This run uses the ASAP7 PDK with modified .lib files. The gates' delay, capacitance and power values were changed, so the results differ from those of the original ASAP7. The other PDK files (.lef, .gds, wire RC) are unchanged.

==> src/rtl/psum_store_ctrl.sv <==
// Partial-sum store sequencer: accumulates num_k passes of num_rows rows into the
// ping-pong psum BRAMs, then streams the finished tile out one row per cycle.
//
// state    | meaning
// ---------+----------------------------------------------------------
// S_IDLE   | waiting for start; zero-sized jobs finish with done next cycle
// S_ACC    | issuing rows of the current pass whenever row_avail is high
// S_DRAIN  | last row issued; waiting for its write-back to leave the pipe
// S_SWITCH | one cycle: swap buffer_sel, advance the pass, rewind the row
// S_READ   | reading the final tile, one row per cycle, no stall
// S_RDRAIN | last read data on psum_out; done follows
module psum_store_ctrl #(
    parameter int P_BRAM_ADDR_WIDTH = 5,
    parameter int K_WIDTH           = 8,
    parameter int RD_LAT            = 2
) (
    input  logic                         clk,
    input  logic                         rstn,
    input  logic                         start,
    input  logic [P_BRAM_ADDR_WIDTH:0]   num_rows,
    input  logic [K_WIDTH-1:0]           num_k,
    input  logic                         row_avail,
    output logic                         row_issue,
    output logic                         buffer_sel,
    output logic                         first_psum,
    output logic [P_BRAM_ADDR_WIDTH-1:0] psum_prev_addr,
    output logic [P_BRAM_ADDR_WIDTH-1:0] psum_addr,
    output logic                         psum_en,
    output logic                         psum_we,
    output logic                         out_valid,
    output logic [P_BRAM_ADDR_WIDTH-1:0] out_row,
    output logic                         busy,
    output logic                         done
);
    localparam int AW = P_BRAM_ADDR_WIDTH;

    typedef enum logic [2:0] {
        S_IDLE,
        S_ACC,
        S_DRAIN,
        S_SWITCH,
        S_READ,
        S_RDRAIN
    } state_t;

    state_t              r_state;
    state_t              w_state_nxt;
    logic [AW:0]         r_rows;
    logic [K_WIDTH-1:0]  r_k;
    logic [AW-1:0]       r_row;
    logic [K_WIDTH-1:0]  r_pass;
    logic                r_buf_sel;
    logic [RD_LAT-1:0]   r_vld;
    logic [AW-1:0]       r_prow [RD_LAT];
    logic                r_first0;
    logic                r_out_vld;
    logic [AW-1:0]       r_out_row;
    logic                r_done;

    logic [AW:0]         w_rows_m1;
    logic                w_row_last;
    logic                w_issue;
    logic                w_drained;
    logic                w_done_nxt;

    // Row counter is compared one bit wider so a full-depth tile ends at 2^AW-1 cleanly.
    assign w_rows_m1  = r_rows - 1'b1;
    assign w_row_last = ({1'b0, r_row} == w_rows_m1);
    assign w_issue    = (r_state == S_ACC) && row_avail;
    assign w_drained  = ~|r_vld[RD_LAT-2:0];

    always_comb begin
        w_state_nxt = r_state;
        w_done_nxt  = 1'b0;
        case (r_state)
            S_IDLE: begin
                if (start) begin
                    if ((num_rows == '0) || (num_k == '0)) w_done_nxt = 1'b1;
                    else                                   w_state_nxt = S_ACC;
                end
            end
            S_ACC:    if (w_issue && w_row_last) w_state_nxt = S_DRAIN;
            S_DRAIN: begin
                if (w_drained) w_state_nxt = (r_pass < r_k - 1'b1) ? S_SWITCH : S_READ;
            end
            S_SWITCH: w_state_nxt = S_ACC;
            S_READ:   if (w_row_last) w_state_nxt = S_RDRAIN;
            S_RDRAIN: begin
                w_state_nxt = S_IDLE;
                w_done_nxt  = 1'b1;
            end
            default:  w_state_nxt = S_IDLE;
        endcase
    end

    always_ff @(posedge clk) begin
        if (rstn) begin
            r_state   <= S_IDLE;
            r_rows    <= '0;
            r_k       <= '0;
            r_row     <= '0;
            r_pass    <= '0;
            r_buf_sel <= 1'b0;
            r_vld     <= '0;
            r_first0  <= 1'b0;
            r_out_vld <= 1'b0;
            r_out_row <= '0;
            r_done    <= 1'b0;
            for (int i = 0; i < RD_LAT; i++) r_prow[i] <= '0;
        end else begin
            r_state   <= w_state_nxt;
            r_vld     <= {r_vld[RD_LAT-2:0], w_issue};
            r_prow[0] <= r_row;
            for (int i = 1; i < RD_LAT; i++) r_prow[i] <= r_prow[i-1];
            r_first0  <= w_issue && (r_pass == '0);
            r_out_vld <= (r_state == S_READ);
            r_out_row <= r_row;
            r_done    <= w_done_nxt;
            case (r_state)
                S_IDLE: begin
                    if (start) begin
                        r_rows <= num_rows;
                        r_k    <= num_k;
                        r_row  <= '0;
                        r_pass <= '0;
                    end
                end
                S_ACC:  if (w_issue) r_row <= w_row_last ? '0 : r_row + 1'b1;
                S_SWITCH: begin
                    r_buf_sel <= ~r_buf_sel;
                    r_pass    <= r_pass + 1'b1;
                    r_row     <= '0;
                end
                S_READ: r_row <= w_row_last ? '0 : r_row + 1'b1;
                default: ;
            endcase
        end
    end

    // During READ the address comes straight from the counter; otherwise from the write-back stage.
    assign row_issue      = w_issue;
    assign buffer_sel     = r_buf_sel;
    assign first_psum     = r_vld[0] & r_first0;
    assign psum_prev_addr = r_row;
    assign psum_addr      = (r_state == S_READ) ? r_row : r_prow[RD_LAT-1];
    assign psum_we        = r_vld[RD_LAT-1];
    assign psum_en        = w_issue | (|r_vld) | (r_state == S_READ);
    assign out_valid      = r_out_vld;
    assign out_row        = r_out_row;
    assign busy           = (r_state != S_IDLE);
    assign done           = r_done;
endmodule

==> config.mk <==
export PLATFORM = asap7
export DESIGN_NAME = psum_store_ctrl
export DESIGN_NICKNAME = d
export VERILOG_FILES = /design/src/rtl/psum_store_ctrl.sv
export SDC_FILE = /design/constraint.sdc
export NUM_CORES = 1
export LEC_CHECK = 0
export ABC_AREA = 1
export BC_NLDM_LIB_FILES = /design/modified/asap7sc7p5t_AO_RVT_FF_nldm_211120.lib /design/modified/asap7sc7p5t_INVBUF_RVT_FF_nldm_220122.lib /design/modified/asap7sc7p5t_OA_RVT_FF_nldm_211120.lib /design/modified/asap7sc7p5t_SIMPLE_RVT_FF_nldm_211120.lib /design/modified/asap7sc7p5t_SEQ_RVT_FF_nldm_220123.lib
export BUFFER_PORTS_ARGS = -buffer_cell BUFx2_ASAP7_75t_R
export CORE_ASPECT_RATIO = 2
export CORE_MARGIN = 1
export CORE_UTILIZATION = 48
export CORNER = BC
export CTS_CLUSTER_DIAMETER = 20
export DETAILED_ROUTE_END_ITERATION = 7
export GPL_ROUTABILITY_DRIVEN = 0
export PLACE_DENSITY_LB_ADDON = 0.1
export SYNTH_ARGS = -nofsm -noshare
export SYNTH_HDL_FRONTEND = slang
export SYNTH_SLANG_ARGS = --single-unit
==> constraint.sdc <==
# times in ps, capacitances in fF
create_clock -name clk -period 180 [get_ports clk]
set_input_delay 27 -clock clk [delete_from_list [all_inputs] [get_ports clk]]
set_output_delay 27 -clock clk [all_outputs]
set_load 0.5 [all_outputs]
==> asap7_excerpts/config.mk <==
# Some lines of asap7/config.mk
# The design's config.mk overrides what is set with ?=.
export DONT_USE_CELLS          = *x1p*_ASAP7* *xp*_ASAP7*
export DONT_USE_CELLS          += SDF* ICG*
export IO_PLACER_H             ?= M4
export IO_PLACER_V             ?= M5
export MIN_ROUTING_LAYER       ?= M2
export MIN_CLK_ROUTING_LAYER   ?= M4
export MAX_ROUTING_LAYER       ?= M7
==> asap7_excerpts/tech.lef <==
# Some lines of asap7/lef/asap7_tech_1x_201209.lef
LAYER M2
  TYPE ROUTING ;
  DIRECTION HORIZONTAL ;
  WIDTH 0.018 ;
  PITCH 0.045 0.036 ;
END M2
LAYER M3
  TYPE ROUTING ;
  DIRECTION VERTICAL ;
  PITCH 0.036 ;
  WIDTH 0.018 ;
END M3
LAYER M4
  TYPE ROUTING ;
  DIRECTION HORIZONTAL ;
  PITCH 0.048 ;
  WIDTH 0.024 ;
END M4
LAYER M5
  TYPE ROUTING ;
  DIRECTION VERTICAL ;
  PITCH 0.048 ;
  WIDTH 0.024 ;
END M5
LAYER M6
  TYPE ROUTING ;
  DIRECTION HORIZONTAL ;
  PITCH 0.064 ;
  WIDTH 0.032 ;
END M6
LAYER M7
  TYPE ROUTING ;
  DIRECTION VERTICAL ;
  PITCH 0.064 ;
  WIDTH 0.032 ;
  TYPE ROUTING ;
  DIRECTION VERTICAL ;
END M7
# Some lines of asap7/lef/asap7sc7p5t_28_R_1x_220121a.lef
SITE asap7sc7p5t
  CLASS CORE ;
  SIZE 0.054 BY 0.270 ;
END asap7sc7p5t
==> asap7_excerpts/setRC.tcl <==
# Some lines of asap7/setRC.tcl
# kohm/um and fF/um, for estimates until the routed wires are extracted.
set_layer_rc -layer M2 -resistance 4.62311E-02 -capacitance 1.84542E-01
set_layer_rc -layer M3 -resistance 3.63251E-02 -capacitance 1.53955E-01
set_layer_rc -layer M4 -resistance 2.03083E-02 -capacitance 1.89434E-01
set_layer_rc -layer M5 -resistance 1.93005E-02 -capacitance 1.71593E-01
set_layer_rc -layer M6 -resistance 1.18619E-02 -capacitance 1.76146E-01
set_layer_rc -layer M7 -resistance 1.25311E-02 -capacitance 1.47030E-01
set_wire_rc -signal -resistance 3.23151E-02 -capacitance 1.73323E-01
set_wire_rc -clock -resistance 5.13971E-02 -capacitance 1.44549E-01
==> asap7_excerpts/modified/cells.lib <==
/* modified .lib (not the original values) */
/* Excerpt of the modified library that the flow read. Cells: for some kinds of gate, the type with
   the most total area after synthesis of run 1. Some cells of the worst setup path after synthesis
   of run 1 are included. Delay tables are given for some arcs of that path, cut to the rows and
   columns near its slews and loads. Where several tables fit an arc's edges, the slowest sets its
   delay; tables that set no delay on this path are left out. Further tables are examples, with
   their first few index points only. All files have the units and conditions of the first.
   Everything else is left out. */
/* /design/modified/asap7sc7p5t_AO_RVT_FF_nldm_211120.lib (modified) */
library (asap7sc7p5t_AO_RVT_FF_nldm_211120) {
  delay_model : table_lookup;
  capacitive_load_unit (1,ff);
  leakage_power_unit : "1pW";
  time_unit : "1ps";
  voltage_unit : "1V";
  nom_voltage : 0.77;
  lu_table_template (delay_template_7x7_x1) {
    variable_1 : input_net_transition;
    variable_2 : total_output_net_capacitance;
  }
  cell (AO21x1_ASAP7_75t_R) {
    area : 0.08748;
    pin (Y) {
      direction : output;
      function : "(A1 * A2) + (B)";
      max_capacitance : 46.08;
      timing () {
        related_pin : "B";
        timing_sense : positive_unate;
        timing_type : combinational;
        when : "(!A1 * A2)";
        cell_rise (delay_template_7x7_x1) {
          index_1 ("5, 10, 20");
          index_2 ("1.44, 2.88");
          values ( \
            "10.2317, 13.4444", \
            "11.4295, 14.6523", \
            "13.2049, 16.4598" \
          );
        }
      }
    }
    pin (A1) {
      direction : input;
      capacitance : 0.682009;
      rise_capacitance : 0.682009;
      fall_capacitance : 0.672757;
    }
    pin (A2) {
      direction : input;
      capacitance : 0.69759;
      rise_capacitance : 0.69759;
      fall_capacitance : 0.697401;
    }
    pin (B) {
      direction : input;
      capacitance : 0.697909;
      rise_capacitance : 0.6895;
      fall_capacitance : 0.697909;
    }
  }
  cell (AOI21x1_ASAP7_75t_R) {
    area : 0.11664;
    leakage_power () {
      value : 193.902;
    }
    pin (Y) {
      direction : output;
      function : "(!A1 * !B) + (!A2 * !B)";
      max_capacitance : 23.04;
    }
    pin (A1) {
      direction : input;
      capacitance : 1.36377;
      rise_capacitance : 1.34561;
      fall_capacitance : 1.36377;
    }
    pin (A2) {
      direction : input;
      capacitance : 1.19875;
      rise_capacitance : 1.19772;
      fall_capacitance : 1.19875;
    }
    pin (B) {
      direction : input;
      capacitance : 1.36578;
      rise_capacitance : 1.36578;
      fall_capacitance : 1.36304;
    }
  }
}
/* /design/modified/asap7sc7p5t_INVBUF_RVT_FF_nldm_220122.lib (modified) */
library (asap7sc7p5t_INVBUF_RVT_FF_nldm_211120) {
  lu_table_template (delay_template_7x7_x1) {
    variable_1 : input_net_transition;
    variable_2 : total_output_net_capacitance;
  }
  power_lut_template (power_template_7x7_x1) {
    variable_1 : input_transition_time;
    variable_2 : total_output_net_capacitance;
  }
  cell (BUFx2_ASAP7_75t_R) {
    area : 0.0729;
    leakage_power () {
      value : 207.879;
    }
    pin (Y) {
      direction : output;
      function : "A";
      max_capacitance : 92.16;
      timing () {
        related_pin : "A";
        timing_sense : positive_unate;
        timing_type : combinational;
        cell_rise (delay_template_7x7_x1) {
          index_1 ("5, 10");
          index_2 ("1.44, 2.88, 5.76");
          values ( \
            "13.7313, 16.206, 20.5942", \
            "15.3813, 17.8496, 22.2405" \
          );
        }
      }
    }
    pin (A) {
      direction : input;
      capacitance : 0.8194;
      rise_capacitance : 0.8194;
      fall_capacitance : 0.818923;
    }
  }
  cell (INVx1_ASAP7_75t_R) {
    area : 0.04374;
    leakage_power () {
      value : 60.0138;
    }
    pin (Y) {
      direction : output;
      function : "!A";
      max_capacitance : 46.08;
      timing () {
        related_pin : "A";
        timing_sense : negative_unate;
        timing_type : combinational;
        cell_rise (delay_template_7x7_x1) {
          index_1 ("10, 20, 40, 80");
          index_2 ("1.44, 2.88, 5.76");
          values ( \
            "7.98289, 11.4553, 18.3709", \
            "10.5147, 14.6276, 21.5469", \
            "14.0014, 19.511, 27.8538", \
            "18.9191, 26.2635, 37.495" \
          );
        }
      }
      internal_power () {
        related_pin : "A";
        rise_power (power_template_7x7_x1) {
          index_1 ("5, 10, 20");
          index_2 ("0.72, 1.44, 2.88");
          values ( \
            "0.152992, 0.157567, 0.161322", \
            "0.147305, 0.150059, 0.152846", \
            "0.149291, 0.150367, 0.151265" \
          );
        }
      }
    }
    pin (A) {
      direction : input;
      capacitance : 0.772599;
      rise_capacitance : 0.772556;
      fall_capacitance : 0.772599;
    }
  }
}
/* /design/modified/asap7sc7p5t_OA_RVT_FF_nldm_211120.lib (modified) */
library (asap7sc7p5t_OA_RVT_FF_nldm_211120) {
  lu_table_template (delay_template_7x7_x1) {
    variable_1 : input_net_transition;
    variable_2 : total_output_net_capacitance;
  }
  cell (OA21x2_ASAP7_75t_R) {
    area : 0.10206;
    leakage_power () {
      value : 277.04;
    }
    pin (Y) {
      direction : output;
      function : "(A1 * B) + (A2 * B)";
      max_capacitance : 92.16;
      timing () {
        related_pin : "A1";
        timing_sense : positive_unate;
        timing_type : combinational;
        cell_rise (delay_template_7x7_x1) {
          index_1 ("10, 20, 40");
          index_2 ("2.88, 5.76, 11.52");
          values ( \
            "22.9777, 28.0469, 37.2807", \
            "26.2266, 31.2854, 40.523", \
            "31.1063, 36.2255, 45.564" \
          );
        }
      }
    }
    pin (A1) {
      direction : input;
      capacitance : 0.859516;
      rise_capacitance : 0.848067;
      fall_capacitance : 0.859516;
    }
    pin (A2) {
      direction : input;
      capacitance : 0.901401;
      rise_capacitance : 0.901401;
      fall_capacitance : 0.901305;
    }
    pin (B) {
      direction : input;
      capacitance : 0.884486;
      rise_capacitance : 0.884486;
      fall_capacitance : 0.87466;
    }
  }
}
/* /design/modified/asap7sc7p5t_SIMPLE_RVT_FF_nldm_211120.lib (modified) */
library (asap7sc7p5t_SIMPLE_RVT_FF_nldm_250407) {
  lu_table_template (delay_template_7x7) {
    variable_1 : input_net_transition;
    variable_2 : total_output_net_capacitance;
  }
  power_lut_template (power_template_7x7) {
    variable_1 : input_transition_time;
    variable_2 : total_output_net_capacitance;
  }
  cell (AND2x2_ASAP7_75t_R) {
    area : 0.08748;
    pin (Y) {
      direction : output;
      function : "(A * B)";
      max_capacitance : 92.16;
      timing () {
        related_pin : "A";
        timing_sense : positive_unate;
        timing_type : combinational;
        cell_rise (delay_template_7x7) {
          index_1 ("5, 10");
          index_2 ("1.44, 2.88, 5.76");
          values ( \
            "12.6074, 14.7662, 18.4901", \
            "13.4489, 15.6056, 19.3246" \
          );
        }
      }
    }
    pin (A) {
      direction : input;
      capacitance : 0.63339;
      rise_capacitance : 0.63339;
      fall_capacitance : 0.620744;
    }
    pin (B) {
      direction : input;
      capacitance : 0.646252;
      rise_capacitance : 0.645276;
      fall_capacitance : 0.646252;
    }
  }
  cell (AND3x1_ASAP7_75t_R) {
    area : 0.08748;
    cell_leakage_power : 164.43;
    leakage_power () {
      value : 164.43;
    }
    pin (Y) {
      direction : output;
      function : "(A * B * C)";
      max_capacitance : 46.08;
    }
    pin (A) {
      direction : input;
      capacitance : 0.731721;
      rise_capacitance : 0.730713;
      fall_capacitance : 0.731721;
    }
    pin (B) {
      direction : input;
      capacitance : 0.685941;
      rise_capacitance : 0.685941;
      fall_capacitance : 0.673429;
    }
    pin (C) {
      direction : input;
      capacitance : 0.722867;
      rise_capacitance : 0.722867;
      fall_capacitance : 0.709495;
    }
  }
  cell (NAND2x1_ASAP7_75t_R) {
    area : 0.08748;
    cell_leakage_power : 162.111;
    leakage_power () {
      value : 162.111;
    }
    pin (Y) {
      direction : output;
      function : "(!A) + (!B)";
      max_capacitance : 46.08;
      timing () {
        related_pin : "B";
        timing_sense : negative_unate;
        timing_type : combinational;
        cell_fall (delay_template_7x7) {
          index_1 ("10, 20");
          index_2 ("1.44, 2.88");
          values ( \
            "6.43748, 8.85312", \
            "7.96694, 11.059" \
          );
        }
      }
      internal_power () {
        related_pin : "B";
        rise_power (power_template_7x7) {
          index_1 ("5, 10, 20");
          index_2 ("0.72, 1.44, 2.88");
          values ( \
            "0.295251, 0.322805, 0.348016", \
            "0.269286, 0.293192, 0.320998", \
            "0.260107, 0.274408, 0.293594" \
          );
        }
      }
    }
    pin (A) {
      direction : input;
      capacitance : 1.33794;
      rise_capacitance : 1.33794;
      fall_capacitance : 1.29618;
    }
    pin (B) {
      direction : input;
      capacitance : 1.33988;
      rise_capacitance : 1.33789;
      fall_capacitance : 1.33988;
    }
  }
  cell (NOR2x1_ASAP7_75t_R) {
    area : 0.08748;
    cell_leakage_power : 54.5888;
    leakage_power () {
      value : 54.5888;
    }
    pin (Y) {
      direction : output;
      function : "(!A * !B)";
      max_capacitance : 46.08;
      timing () {
        related_pin : "A";
        timing_sense : negative_unate;
        timing_type : combinational;
        cell_rise (delay_template_7x7) {
          index_1 ("5, 10");
          index_2 ("0.72, 1.44");
          values ( \
            "7.68816, 9.82867", \
            "9.06912, 11.278" \
          );
        }
      }
    }
    pin (A) {
      direction : input;
      capacitance : 1.05676;
      rise_capacitance : 1.02117;
      fall_capacitance : 1.05676;
    }
    pin (B) {
      direction : input;
      capacitance : 1.07106;
      rise_capacitance : 1.07106;
      fall_capacitance : 1.06916;
    }
  }
  cell (OR2x2_ASAP7_75t_R) {
    area : 0.08748;
    cell_leakage_power : 240.298;
    leakage_power () {
      value : 240.298;
    }
    pin (Y) {
      direction : output;
      function : "(A) + (B)";
      max_capacitance : 92.16;
      timing () {
        related_pin : "B";
        timing_sense : positive_unate;
        timing_type : combinational;
        cell_fall (delay_template_7x7) {
          index_1 ("10, 20");
          index_2 ("1.44, 2.88");
          values ( \
            "21.2588, 24.2008", \
            "24.8939, 27.8194" \
          );
        }
      }
    }
    pin (A) {
      direction : input;
      capacitance : 0.591343;
      rise_capacitance : 0.578356;
      fall_capacitance : 0.591343;
    }
    pin (B) {
      direction : input;
      capacitance : 0.589203;
      rise_capacitance : 0.589203;
      fall_capacitance : 0.588615;
    }
  }
  cell (XOR2x2_ASAP7_75t_R) {
    area : 0.16038;
    cell_leakage_power : 354.87;
    leakage_power () {
      value : 354.87;
    }
    pin (Y) {
      direction : output;
      function : "(A * !B) + (!A * B)";
      max_capacitance : 92.16;
      timing () {
        related_pin : "A";
        timing_sense : non_unate;
        timing_type : combinational;
        cell_rise (delay_template_7x7) {
          index_1 ("5, 10, 20, 40");
          index_2 ("1.44, 2.88");
          values ( \
            "18.0726, 20.0952", \
            "19.2206, 21.2465", \
            "21.2171, 23.2447", \
            "24.1692, 26.1808" \
          );
        }
      }
    }
    pin (A) {
      direction : input;
      capacitance : 1.3842;
      rise_capacitance : 1.27702;
      fall_capacitance : 1.3842;
    }
    pin (B) {
      direction : input;
      capacitance : 1.50362;
      rise_capacitance : 1.50362;
      fall_capacitance : 1.49453;
    }
  }
}
/* /design/modified/asap7sc7p5t_SEQ_RVT_FF_nldm_220123.lib (modified) */
library (asap7sc7p5t_SEQ_RVT_FF_nldm_220123) {
  lu_table_template (delay_template_7x7) {
    variable_1 : input_net_transition;
    variable_2 : total_output_net_capacitance;
  }
  power_lut_template (passive_power_template_7x1) {
    variable_1 : input_transition_time;
  }
  cell (DFFHQNx1_ASAP7_75t_R) {
    area : 0.2916;
    leakage_power () {
      value : 284.819;
    }
    pin (QN) {
      direction : output;
      function : "IQN";
      max_capacitance : 46.08;
      timing () {
        related_pin : "CLK";
        timing_sense : non_unate;
        timing_type : rising_edge;
        cell_fall (delay_template_7x7) {
          index_1 ("5, 10");
          index_2 ("2.88, 5.76, 11.52");
          values ( \
            "41.5655, 50.4255, 65.2031", \
            "43.095, 51.954, 66.7169" \
          );
        }
      }
    }
    pin (CLK) {
      direction : input;
      capacitance : 0.762135;
      rise_capacitance : 0.755476;
      fall_capacitance : 0.762135;
      internal_power () {
        when : "(!D * !QN)";
        fall_power (passive_power_template_7x1) {
          index_1 ("5, 10, 20");
          values ( \
            "0.70074, 0.695084, 0.69005" \
          );
        }
      }
    }
    pin (D) {
      direction : input;
      capacitance : 0.907171;
      rise_capacitance : 0.907171;
      fall_capacitance : 0.904114;
    }
    ff (IQN,IQNN) {
      clocked_on : "CLK";
      next_state : "!D";
    }
  }
}
(results with the modified .lib)
Yosys cells after proc, flatten, opt, wreduce, memory -nomap -nowiden
Memory sizes are Yosys's and may differ from the RTL's.
Index checks and enable logic that the tools add are counted.
- add/sub/neg operators: 4
- multipliers: 0
- div/mod/pow operators: 0
- magnitude comparators: 1
- eq/ne operators: 12
- shifts and indexed selects: 0
- multiplexer cells: 22
- bitwise operators: 6
- reductions and logical operators: 16
- operators by type and width (cell ; count):
    2-to-1 mux 5 bit ; 6
    one-hot mux 5 bit (4 select lines) ; 1
    2-to-1 mux 3 bit ; 6
    logical NOT 8 bit ; 2
    one-hot mux 8 bit (2 select lines) ; 1
    one-hot mux 3 bit (5 select lines) ; 1
    != test 2 bit, second input constant ; 5
    adder 8 x 1 -> 8 bit, second input constant ; 1
    less-than comparator 8 bit ; 1
    2-to-1 mux 8 bit ; 1
    subtractor 8 x 1 -> 8 bit, second input constant ; 1
    equality test 3 x 2 -> 1 bit, second input constant ; 2
    equality test 3 bit, second input constant ; 2
    equality test 5 x 6 -> 1 bit ; 1
    logical NOT 6 bit ; 1
    subtractor 6 x 1 -> 6 bit, second input constant ; 1
    adder 5 x 1 -> 5 bit, second input constant ; 1
    2-to-1 mux 1 bit ; 5
    AND reduction 5 bit ; 1
    bitwise OR 1 bit ; 4
    AND reduction 2 bit ; 2
    nonzero test 4 bit ; 1
    equality test 3 x 1 -> 1 bit, second input constant ; 1
    logical AND 1 bit ; 3
    other kinds (10) ; 10
- bits in registers: 41
- latch bits: 0
- memory bits (writable): 10
- bits in read-only memories: 0
- input bits: 18
- memories kept: 1
- memories (name ; depth ; width ; read ports ; clocked after Yosys merged registers in ; wr ports ; RTL line ; source):
    r_prow ; 2 ; 5 ; 2 ; 0 ; 2 ; 54 ; logic [AW-1:0] r_prow [RD_LAT];

Depth between registers and ports, before layout
Gate-level depths: netlist of run 1.
- depth in word-level cells: 5
- mapped depth: 12
- gate-level depth less buffers: 12

Worst setup path after synthesis of run 1
Ideal clock, no wire load.
- kind: reg-to-reg
- start: register r_state[1]
- end: register r_row[4] (netlist: psum_prev_addr[4])
- data arrival time: 182.5 ps
- required time: 165.0 ps
- slack: -17.5 ps
- cell stages (with the launch flop): 9
- period minus slack after synthesis: 197.5 ps
- path through: DFFHQNx1 -> INVx1 -> AND3x1 -> AO21x1 -> OA21x2 -> NAND2x1 -> OR2x2 -> XOR2x2 -> AND2x2
- cells in the longest elaborated chain, start to end: 4
- elaborated cells between the ends (all ways): 10
- ends and longest elaborated chain (item ; RTL line ; source):
    start: declaration ; 46 ; state_t r_state;
    start signal: assignment ; 111 ; r_state <= w_state_nxt;
    equality test 3 x 1 -> 1 bit ; 69, 119 ;
    logical AND 1 bit ; 69 ; assign w_issue = (r_state == S_ACC) && row_avail;
    != test 2 bit (no line) ; n/a ;
    AND reduction 3 bit (no line) ; n/a ;
    end signal: assignment ; 128 ; S_ACC: if (w_issue) r_row <= w_row_last ? '0 : r_row + 1'b1;
    end signal: assignment ; 134 ; S_READ: r_row <= w_row_last ? '0 : r_row + 1'b1;
    end: declaration ; 50 ; logic [AW-1:0] r_row;
Several ways; a longest one is shown, not always the timed one.
A chain may end at the register's enable or synchronous reset.

Worst setup path in the final report of run 1
- start: register r_state[1]
- end: output psum_addr[3]
- cells in the longest elaborated chain, start to end: 2
- ends and longest elaborated chain (item ; RTL line ; source):
    equality test 3 bit ; 145 ; assign psum_addr = (r_state == S_READ) ? r_row : r_prow[RD_LAT-1];
    2-to-1 mux 5 bit ; 145 ;
    end: declaration ; 27 ; output logic [P_BRAM_ADDR_WIDTH-1:0] psum_addr,
No other way between the ends.

The excerpt's cells in the synthesized netlist of run 1
- instances and area (cell ; count ; total area (µm²)):
    DFFHQNx1 ; 46 ; 13.414
    NAND2x1 ; 27 ; 2.362
    INVx1 ; 51 ; 2.231
    NOR2x1 ; 25 ; 2.187
    AOI21x1 ; 17 ; 1.983
    AND3x1 ; 21 ; 1.837
    OA21x2 ; 17 ; 1.735
    AO21x1 ; 17 ; 1.487
    XOR2x2 ; 9 ; 1.443
    AND2x2 ; 14 ; 1.225
    BUFx2 ; 11 ; 0.802
    OR2x2 ; 6 ; 0.525
    other types (22) ; 45 ; 5.978
    total ; 306 ; 37.208

Slew, load and delay along the worst setup path after synthesis of run 1
Ideal clock, no wire load.
- kind: reg-to-reg
- clock arrival at the launching flip-flop: 0.0 ps
- arcs (cell ; timing arc ; edges ; input transition (ps) ; fanout ; load capacitance (fF) ; arc delay (ps)):
    DFFHQNx1 ; CLK->QN ; rise->fall ; 0.0 ; 8 ; 5.79 ; 49.0
    INVx1 ; A->Y ; fall->rise ; 38.4 ; 2 ; 1.46 ; 13.8
    AND3x1 ; A->Y ; rise->rise ; 16.7 ; 2 ; 1.67 ; 19.2
    AO21x1 ; B->Y ; rise->rise ; 13.1 ; 2 ; 1.87 ; 12.9
    OA21x2 ; A1->Y ; rise->rise ; 12.3 ; 4 ; 3.91 ; 25.5
    NAND2x1 ; B->Y ; rise->fall ; 18.4 ; 3 ; 1.92 ; 8.7
    OR2x2 ; B->Y ; fall->fall ; 11.4 ; 2 ; 2.06 ; 23.0
    XOR2x2 ; A->Y ; fall->rise ; 11.8 ; 1 ; 0.63 ; 18.4
    AND2x2 ; A->Y ; rise->rise ; 5.5 ; 1 ; 0.91 ; 11.9
- data arrival time: 182.5 ps
- required time: 165.0 ps
- slack: -17.5 ps

(results with the modified .lib)
==> run summary, run 1 <==
Status: finished with violations
Violations in the final reports: setup timing
Pleak: 73.5 nW
Setup repair after global routing missed its margin: true
Leftover overflow at the end of global routing: 0
Cell Chain, Critical Path: BUFx3 -> AND3x4 -> BUFx6f -> NOR2x2 -> AO21x1 -> BUFx3
Shortest period the worst path allows: 229 ps
GRT Total Usage: 8.40%
Max rail drop VDD: 0.00930 V
DP HPWL: 601 µm
Number of pins exceeding their max-slew limit in the final report: 0
Worst clock skew: 3.97 ps
Slew at the pin with the worst max-slew slack: 54.5 ps
Worst Setup End Kind: output port
Die height: 14.5 µm
Maximum achievable frequency: 4370 MHz
Net Switching: 0.819 mW
Max-cap violations: 0
Utilization of the core after routing: 65.1%
Amount of wire on M3 after detailed routing: 462 µm
Critical-path maximum fanout: 5
Slowest-stage cell, CP: DFFHQNx2
TritonRoute pass-1 iters: 2
Netlist cell types: 34
Area of the die: 119 µm²
First-pass GRT wire length: 1.24 mm
Total setup violations reported at the end of the flow: 31
Internal power consumption: 1.11 mW
Delay-heaviest family, CP: flip-flops
Port Buffer Count: 40
Share of post-route cells with drive strength above 1: 48.8%
Core ar.: 74.8 µm²
Placed cell count: 459
Data required time of the critical path: 153 ps
TritonCTS clock tree: built
Number of DRC violations after detailed-routing iteration 0: 31
Source-to-sink clock delay at the later pin of the worst-skew pair: 51 ps
M4 wire len: 38 µm
Register bit total from synthesis: 46
Sequential share of the synthesized area: 36.1%
Drt total wl: 759 µm
Starting Density: 49.7%
CTS max path bufs: 2
Cell occurring most often along the worst timing path: BUFx3
Number of nets with antenna violations after routing: 0
Clock slew at the register clock pins of the worst setup and hold paths: 25 ps
Post-synthesis instance area: 37.2 µm²
Number of H-tree levels: 2
Crit path buffers/inverters: 3
Largest stage delay, worst path: 53 ps
Diodes inserted: 0
Comb power frac: 58.5%
Via count of the first global-routing pass: 2790
Kind of critical path: reg -> out
Average routed wire per standard cell: 1.55 µm
Die span in x: 8.23 µm
Area growth syn-to-layout: 31.0%
Std cell rows: 45
Syn Area/Cell: 0.122 µm²
Number of nets in the layout: 417
Wl on M2: 229 µm
Crit start category: flip-flop
Post-layout instance count excluding filler cells: 490
Sequential share of power: 29.0%
Vias after detailed routing: 2683
Setup slack after layout: -48.6 ps
Rel. slew slack: 83.0%
Number of vias per cell after detailed routing: 5.48
TritonCTS sink count: 46
Clk pwr share: 12.4%
Area post-placement: 45.2 µm²
Sw Ratio: 42.5%
Warnings, synthesis: 1
Post-route DRC: 0
Worst slack at placement: -13.7 ps
Design area: 48.7 µm²
Final Hold Viols: 0
Clock buffers created by TritonCTS: 5
Count of boundary I/O pins: 41
Largest net degree at the start of global routing: 20
Final cycle utilization of the critical path: 127%
Number of inserted filler cells in the final layout: 436
Clk Tree Root Cell: BUFx4
Worst min path class: in -> reg
Arrival @ worst endpoint: 202 ps
Number of instances in the synthesized netlist: 306
Power per cell area: 39500 mW/mm²
Post-Synthesis Net Count: 324
[per-layer routing]
metal | vias up | share of wire [%] | track usage [%]
M7 | - | 0 | 0
M6 | 0 | 0 | 0
M5 | 0 | 3.8 | 2.98
M4 | 23 | 5.0 | 2.10
M3 | 92 | 61 | 21.5
M2 | 1405 | 30 | 13.2
M1 | 1163 | - | -
[metrics by stage]
| step | power (mW) | hold slack, ps | TNS, ps |
|---|---|---|---|
| floorplan | 1.43 | 23.5 | -60.0 |
| global placement | 1.62 | 39.2 | -141 |
| detailed placement | 1.62 | 39.3 | -171 |
| CTS | 1.91 | 0.0317 | -492 |
| global route | 1.99 | -0.403 | -687 |
| finish | 1.93 | 1.28 | -528 |
[flip-flops by register name, indices dropped and copies added, names as in the netlist]
signal,flops
buffer_sel,1
done,1
out_row,4
out_valid,1
psum_prev_addr,5
r_first0,1
r_k,8
r_pass,8
r_prow,6
r_rows,6
r_state,3
r_vld,2
[final cells by class]
type	instances	area (µm²)	area share [%]
clock inverter	2	0.117	0.239
multi-input combinational	193	20.9	42.9
inverter	54	2.49	5.12
tap	90	2.62	5.39
sequential	46	13.5	27.7
timing repair buffer	99	8.44	17.3
clock buffer	6	0.627	1.29
[power groups by stage]
stage               Combinational (mW)  Sequential, mW  Clock (mW)
floorplan                        0.846           0.582           0
global placement                  1.04           0.575           0
detailed placement                1.05           0.576           0
CTS                               1.11           0.559       0.244
global route                      1.17           0.563       0.254
finish                            1.13           0.559       0.239
[worst paths after layout]
path / start / endpoint / slack [ps] / depth (start not counted)
worst min register to register: psum_prev_addr[0] / out_row[0] / 40 / 1
worst max-delay path: r_state[1] / psum_addr[3] / -49 / 6
worst max register to register: r_state[1] / psum_prev_addr[4] / -31 / 9
worst min-delay path: num_rows[5] / r_rows[5] / 1 / 2
[cell usage after synthesis (all sizes together)]
master	instances	area (µm²)
AND3	22	2.04
OA21	17	1.74
AO32	2	0.233
XNOR2	1	0.160
OR2	6	0.525
AND5	1	0.117
AOI21	17	1.98
AO22	2	0.262
OAI21	2	0.233
AOI22	1	0.146
DFFHQN	46	13.4
NOR2	28	2.62
INV	54	2.41
OAI22	2	0.292
OR4	3	0.306
AND2	15	1.37
AO21	17	1.49
OA211	10	1.17
NAND3	4	0.773
BUF	13	1.04
AND4	1	0.102
XOR2	12	1.97
AO221	1	0.146
AOI211	1	0.175
NAND2	28	2.51
[logic make-up after synthesis]
logic type / Yosys count / share of synthesized area (%)
buffers and inverters: 67 / 9.25
flip-flops: 46 / 36.1
AO/OA/AOI/OAI: 72 / 21.1
XOR/XNOR: 13 / 5.72
AND/OR/NAND/NOR: 108 / 27.9
[worst register-to-register path, stage by stage (launching register included)]
cell and delay [ps]:
DFFHQNx2 54, BUFx3 21, INVx2 6, AND3x2 20, AO21x1 13, OA21x2 25, NAND2x1 9, OR2x2 24
XOR2x2 19, AND2x2 12
[cells in the final DEF (no fill, tap or decap), types with 7 or more instances in the layout]
| cell type | n |
|---|---|
| BUFx2 | 49 |
| INVx1 | 46 |
| DFFHQNx1 | 40 |
| BUFx3 | 40 |
| NAND2x1 | 26 |
| NOR2x1 | 20 |
| AND3x1 | 17 |
| AO21x1 | 17 |
| AOI21x1 | 17 |
| OA21x2 | 17 |
| AND2x2 | 13 |
| OA211x2 | 10 |
| INVx2 | 9 |
| XOR2x2 | 9 |
| NOR2x2 | 8 |
| BUFx6f | 7 |
[what timing repair did]
action | in CTS | in global routing
cloned | 2 | 0
gates resized for setup | 20 | 9
hold buffers | 9 | 3
pin swaps | 5 | 4
hold endpoints to repair | 9 | 3
setup buffers | 6 | 4
setup endpoints to repair | 25 | 35
Note: power is estimated with default switching activity, not from simulation.
==> run 2: changes to the inputs <==
GPL_TIMING_DRIVEN = 0   (was default)
REMOVE_ABC_BUFFERS = 1   (was default)
(results with the modified .lib)
==> run 2 against run 1 <==
Effect of this change: maximum frequency increased by 4.9%; register-to-register slack got worse by 4 ps; sequential power increased by 1%; largest power group unchanged; non-clock buffer count decreased by 29; the flow still finishes with violations (setup timing); total power decreased by 3.6%; clock skew about the same; largest cell class unchanged; via count decreased by 2.8%; critical path type unchanged; setup slack improved by 11 ps.
==> run summary, run 2 (synthesized netlist as in run 1, its figures left out) <==
Smallest hold slack: 1.28 ps (-0.000920 ps)
Area growth syn-to-layout: 23.3%
Worst Setup End Kind: output port
Shortest period the worst path allows: 218 ps (-10.8 ps)
Clk Tree Root Cell: BUFx4
Max rail drop VDD: 0.0107 V (+15%)
Largest registers: r_k: 8 flops, r_pass: 8 flops
Port Buffer Count: 40 (unchanged)
TritonRoute pass-1 iters: 4 (+2)
Power per cell area: 40400 mW/mm² (+2.4%)
Crit start category: flip-flop
Capture instance of the worst register-to-register path: psum_prev_addr[4]
Total setup violations reported at the end of the flow: 18 (-42%)
Total power draw: 1.86 mW (-3.6%)
Worst slack at placement: -82.7 ps (-68.9 ps)
Number of H-tree levels: 2 (unchanged)
Source-to-sink clock delay at the later pin of the worst-skew pair: 51 ps (about the same)
Number of vias per cell after detailed routing: 5.63 (+2.9%)
Clock buffers created by TritonCTS: 5 (unchanged)
GRT Total Usage: 8.08% (-0.33 points)
Reg2Reg Depth: 8 (-1)
Most common cell after layout, fill and taps aside: BUFx2
CTS max path bufs: 2 (unchanged)
Commonest cells after routing, fill and taps aside: BUFx2 (51), INVx1 (48), DFFHQNx1 (39), NAND2x1 (27), NOR2x1 (23)
TritonCTS sink count: 46 (unchanged)
Worst hold start: num_rows[1]
Worst min path class: in -> reg
Clock slew at the register clock pins of the worst setup and hold paths: 28 ps (+2 ps)
Slew at the pin with the worst max-slew slack: 146 ps (+91.7 ps)
Worst clock skew: 3.96 ps (-0.00602 ps)
Diodes inserted: 0 (unchanged)
Drt total wl: 740 µm (-2.5%)
Largest net degree at the start of global routing: 26 (+30%)
DP HPWL: 517 µm (-14%)
Die height: 14.5 µm (unchanged)
Share of post-route cells with drive strength above 1: 43.7% (-5.1 points)
Std cell rows: 45 (unchanged)
Area post-placement: 41.7 µm² (-7.7%)
Count of boundary I/O pins: 41 (unchanged)
Critical R2R Launch: r_state[1]
Post-route DRC: 0 (unchanged)
Setup slack of the worst register-to-register path: -35 ps (-4 ps)
Number of pins exceeding their max-slew limit in the final report: 0 (unchanged)
Destination of the worst hold path: r_rows[1]
Via count of the first global-routing pass: 2655 (-4.8%)
Die span in x: 8.23 µm (unchanged)
Violations in the final reports: setup timing
Number of nets with antenna violations after routing: 0 (unchanged)
Design area: 45.9 µm² (-5.9%)
Setup repair after global routing missed its margin: true
Setup slack after layout: -37.9 ps (+10.8 ps)
Average routed wire per standard cell: 1.60 µm (+3.2%)
Maximum achievable frequency: 4590 MHz (+4.9%)
Vias after detailed routing: 2608 (-2.8%)
Final cycle utilization of the critical path: 121% (-6.0 points)
Arrival @ worst endpoint: 191 ps (-11 ps)
TritonCTS clock tree: built
Max-cap violations: 0 (unchanged)
Area of the die: 119 µm² (unchanged)
Number of cells traversed by the worst hold path: 2 (unchanged)
Number of DRC violations after detailed-routing iteration 0: 29 (-6.5%)
Rel. slew slack: 54.3% (-29 points)
Critical-path maximum fanout: 6 (+1)
Data required time of the critical path: 153 ps (about the same)
Core ar.: 74.8 µm² (unchanged)
Number of nets in the layout: 390 (-6.5%)
Final Hold Viols: 0 (unchanged)
Status: finished with violations
Pleak: 65.5 nW (-11%)
First-pass GRT wire length: 1.20 mm (-3.2%)
Leftover overflow at the end of global routing: 0 (unchanged)
Kind of critical path: reg -> out
Starting Density: 49.7% (unchanged)
==> run 2: how the worst max path moves through the flow <==
stage / from / end / cells past startpoint
4_1_cts: r_state[2] / psum_en / 4
5_1_grt: r_state[1] / psum_prev_addr[4] / 8
3_3_place_gp: r_state[0] / r_k[0] / 4
3_5_place_dp: r_state[0] / r_k[0] / 4
6_report: r_state[2] / psum_en / 4
2_1_floorplan: r_state[0] / r_k[0] / 4
==> run 2: cell type report <==
cell class                      count  area, µm²
Fill cell                         461       28.9
Tap cell                           90       2.62
Sequential cell                    46       13.5
Clock buffer                        5      0.510
Clock inverter                      3      0.233
Inverter                           54       2.49
Timing Repair Buffer               70       5.50
Multi-Input combinational cell    195       21.0
==> run 2: report_power, final <==
part | switching (mW) | internal (mW)
clock network | 0.183 | 0.0641
logic | 0.537 | 0.504
registers | 0.0845 | 0.482
total | 0.804 | 1.05
==> run 2: critical path, cell delays in order, from the launching register on <==
cell and delay (ps):
DFFHQNx2 56, INVx2 12, AND3x4 21, OR4x1 33
BUFx2 16
==> run 2: metal layers <==
metal	wire length [µm]	part of all wire, %	vias to the layer above	track usage, %
M7	0	0	-	0
M6	0	0	0	0
M5	27	3.6	0	2.84
M4	34	4.6	28	1.93
M3	465	63	83	21.2
M2	213	29	1385	12.3
M1	-	-	1112	-
==> run 2: per-stage QoR <==
step / util (%) / std cells / TNS [ps]
final: 61.3 / 463 / -405
after global routing: 61.3 / 463 / -517
after CTS: 60.8 / 459 / -395
after detailed placement: 55.8 / 423 / -1686
after global placement: 55.8 / 423 / -1736
after floorplan: - / 293 / -881
==> run 2: timing repair <==
action | 4_1_cts | 5_1_grt
pin swaps | 7 | 1
hold endpoints to repair | 11 | 2
setup endpoints to repair | 36 | 24
hold buffers | 11 | 2
gates cloned | 2 | 0
resized for setup | 24 | 3
setup buffers | 15 | 2
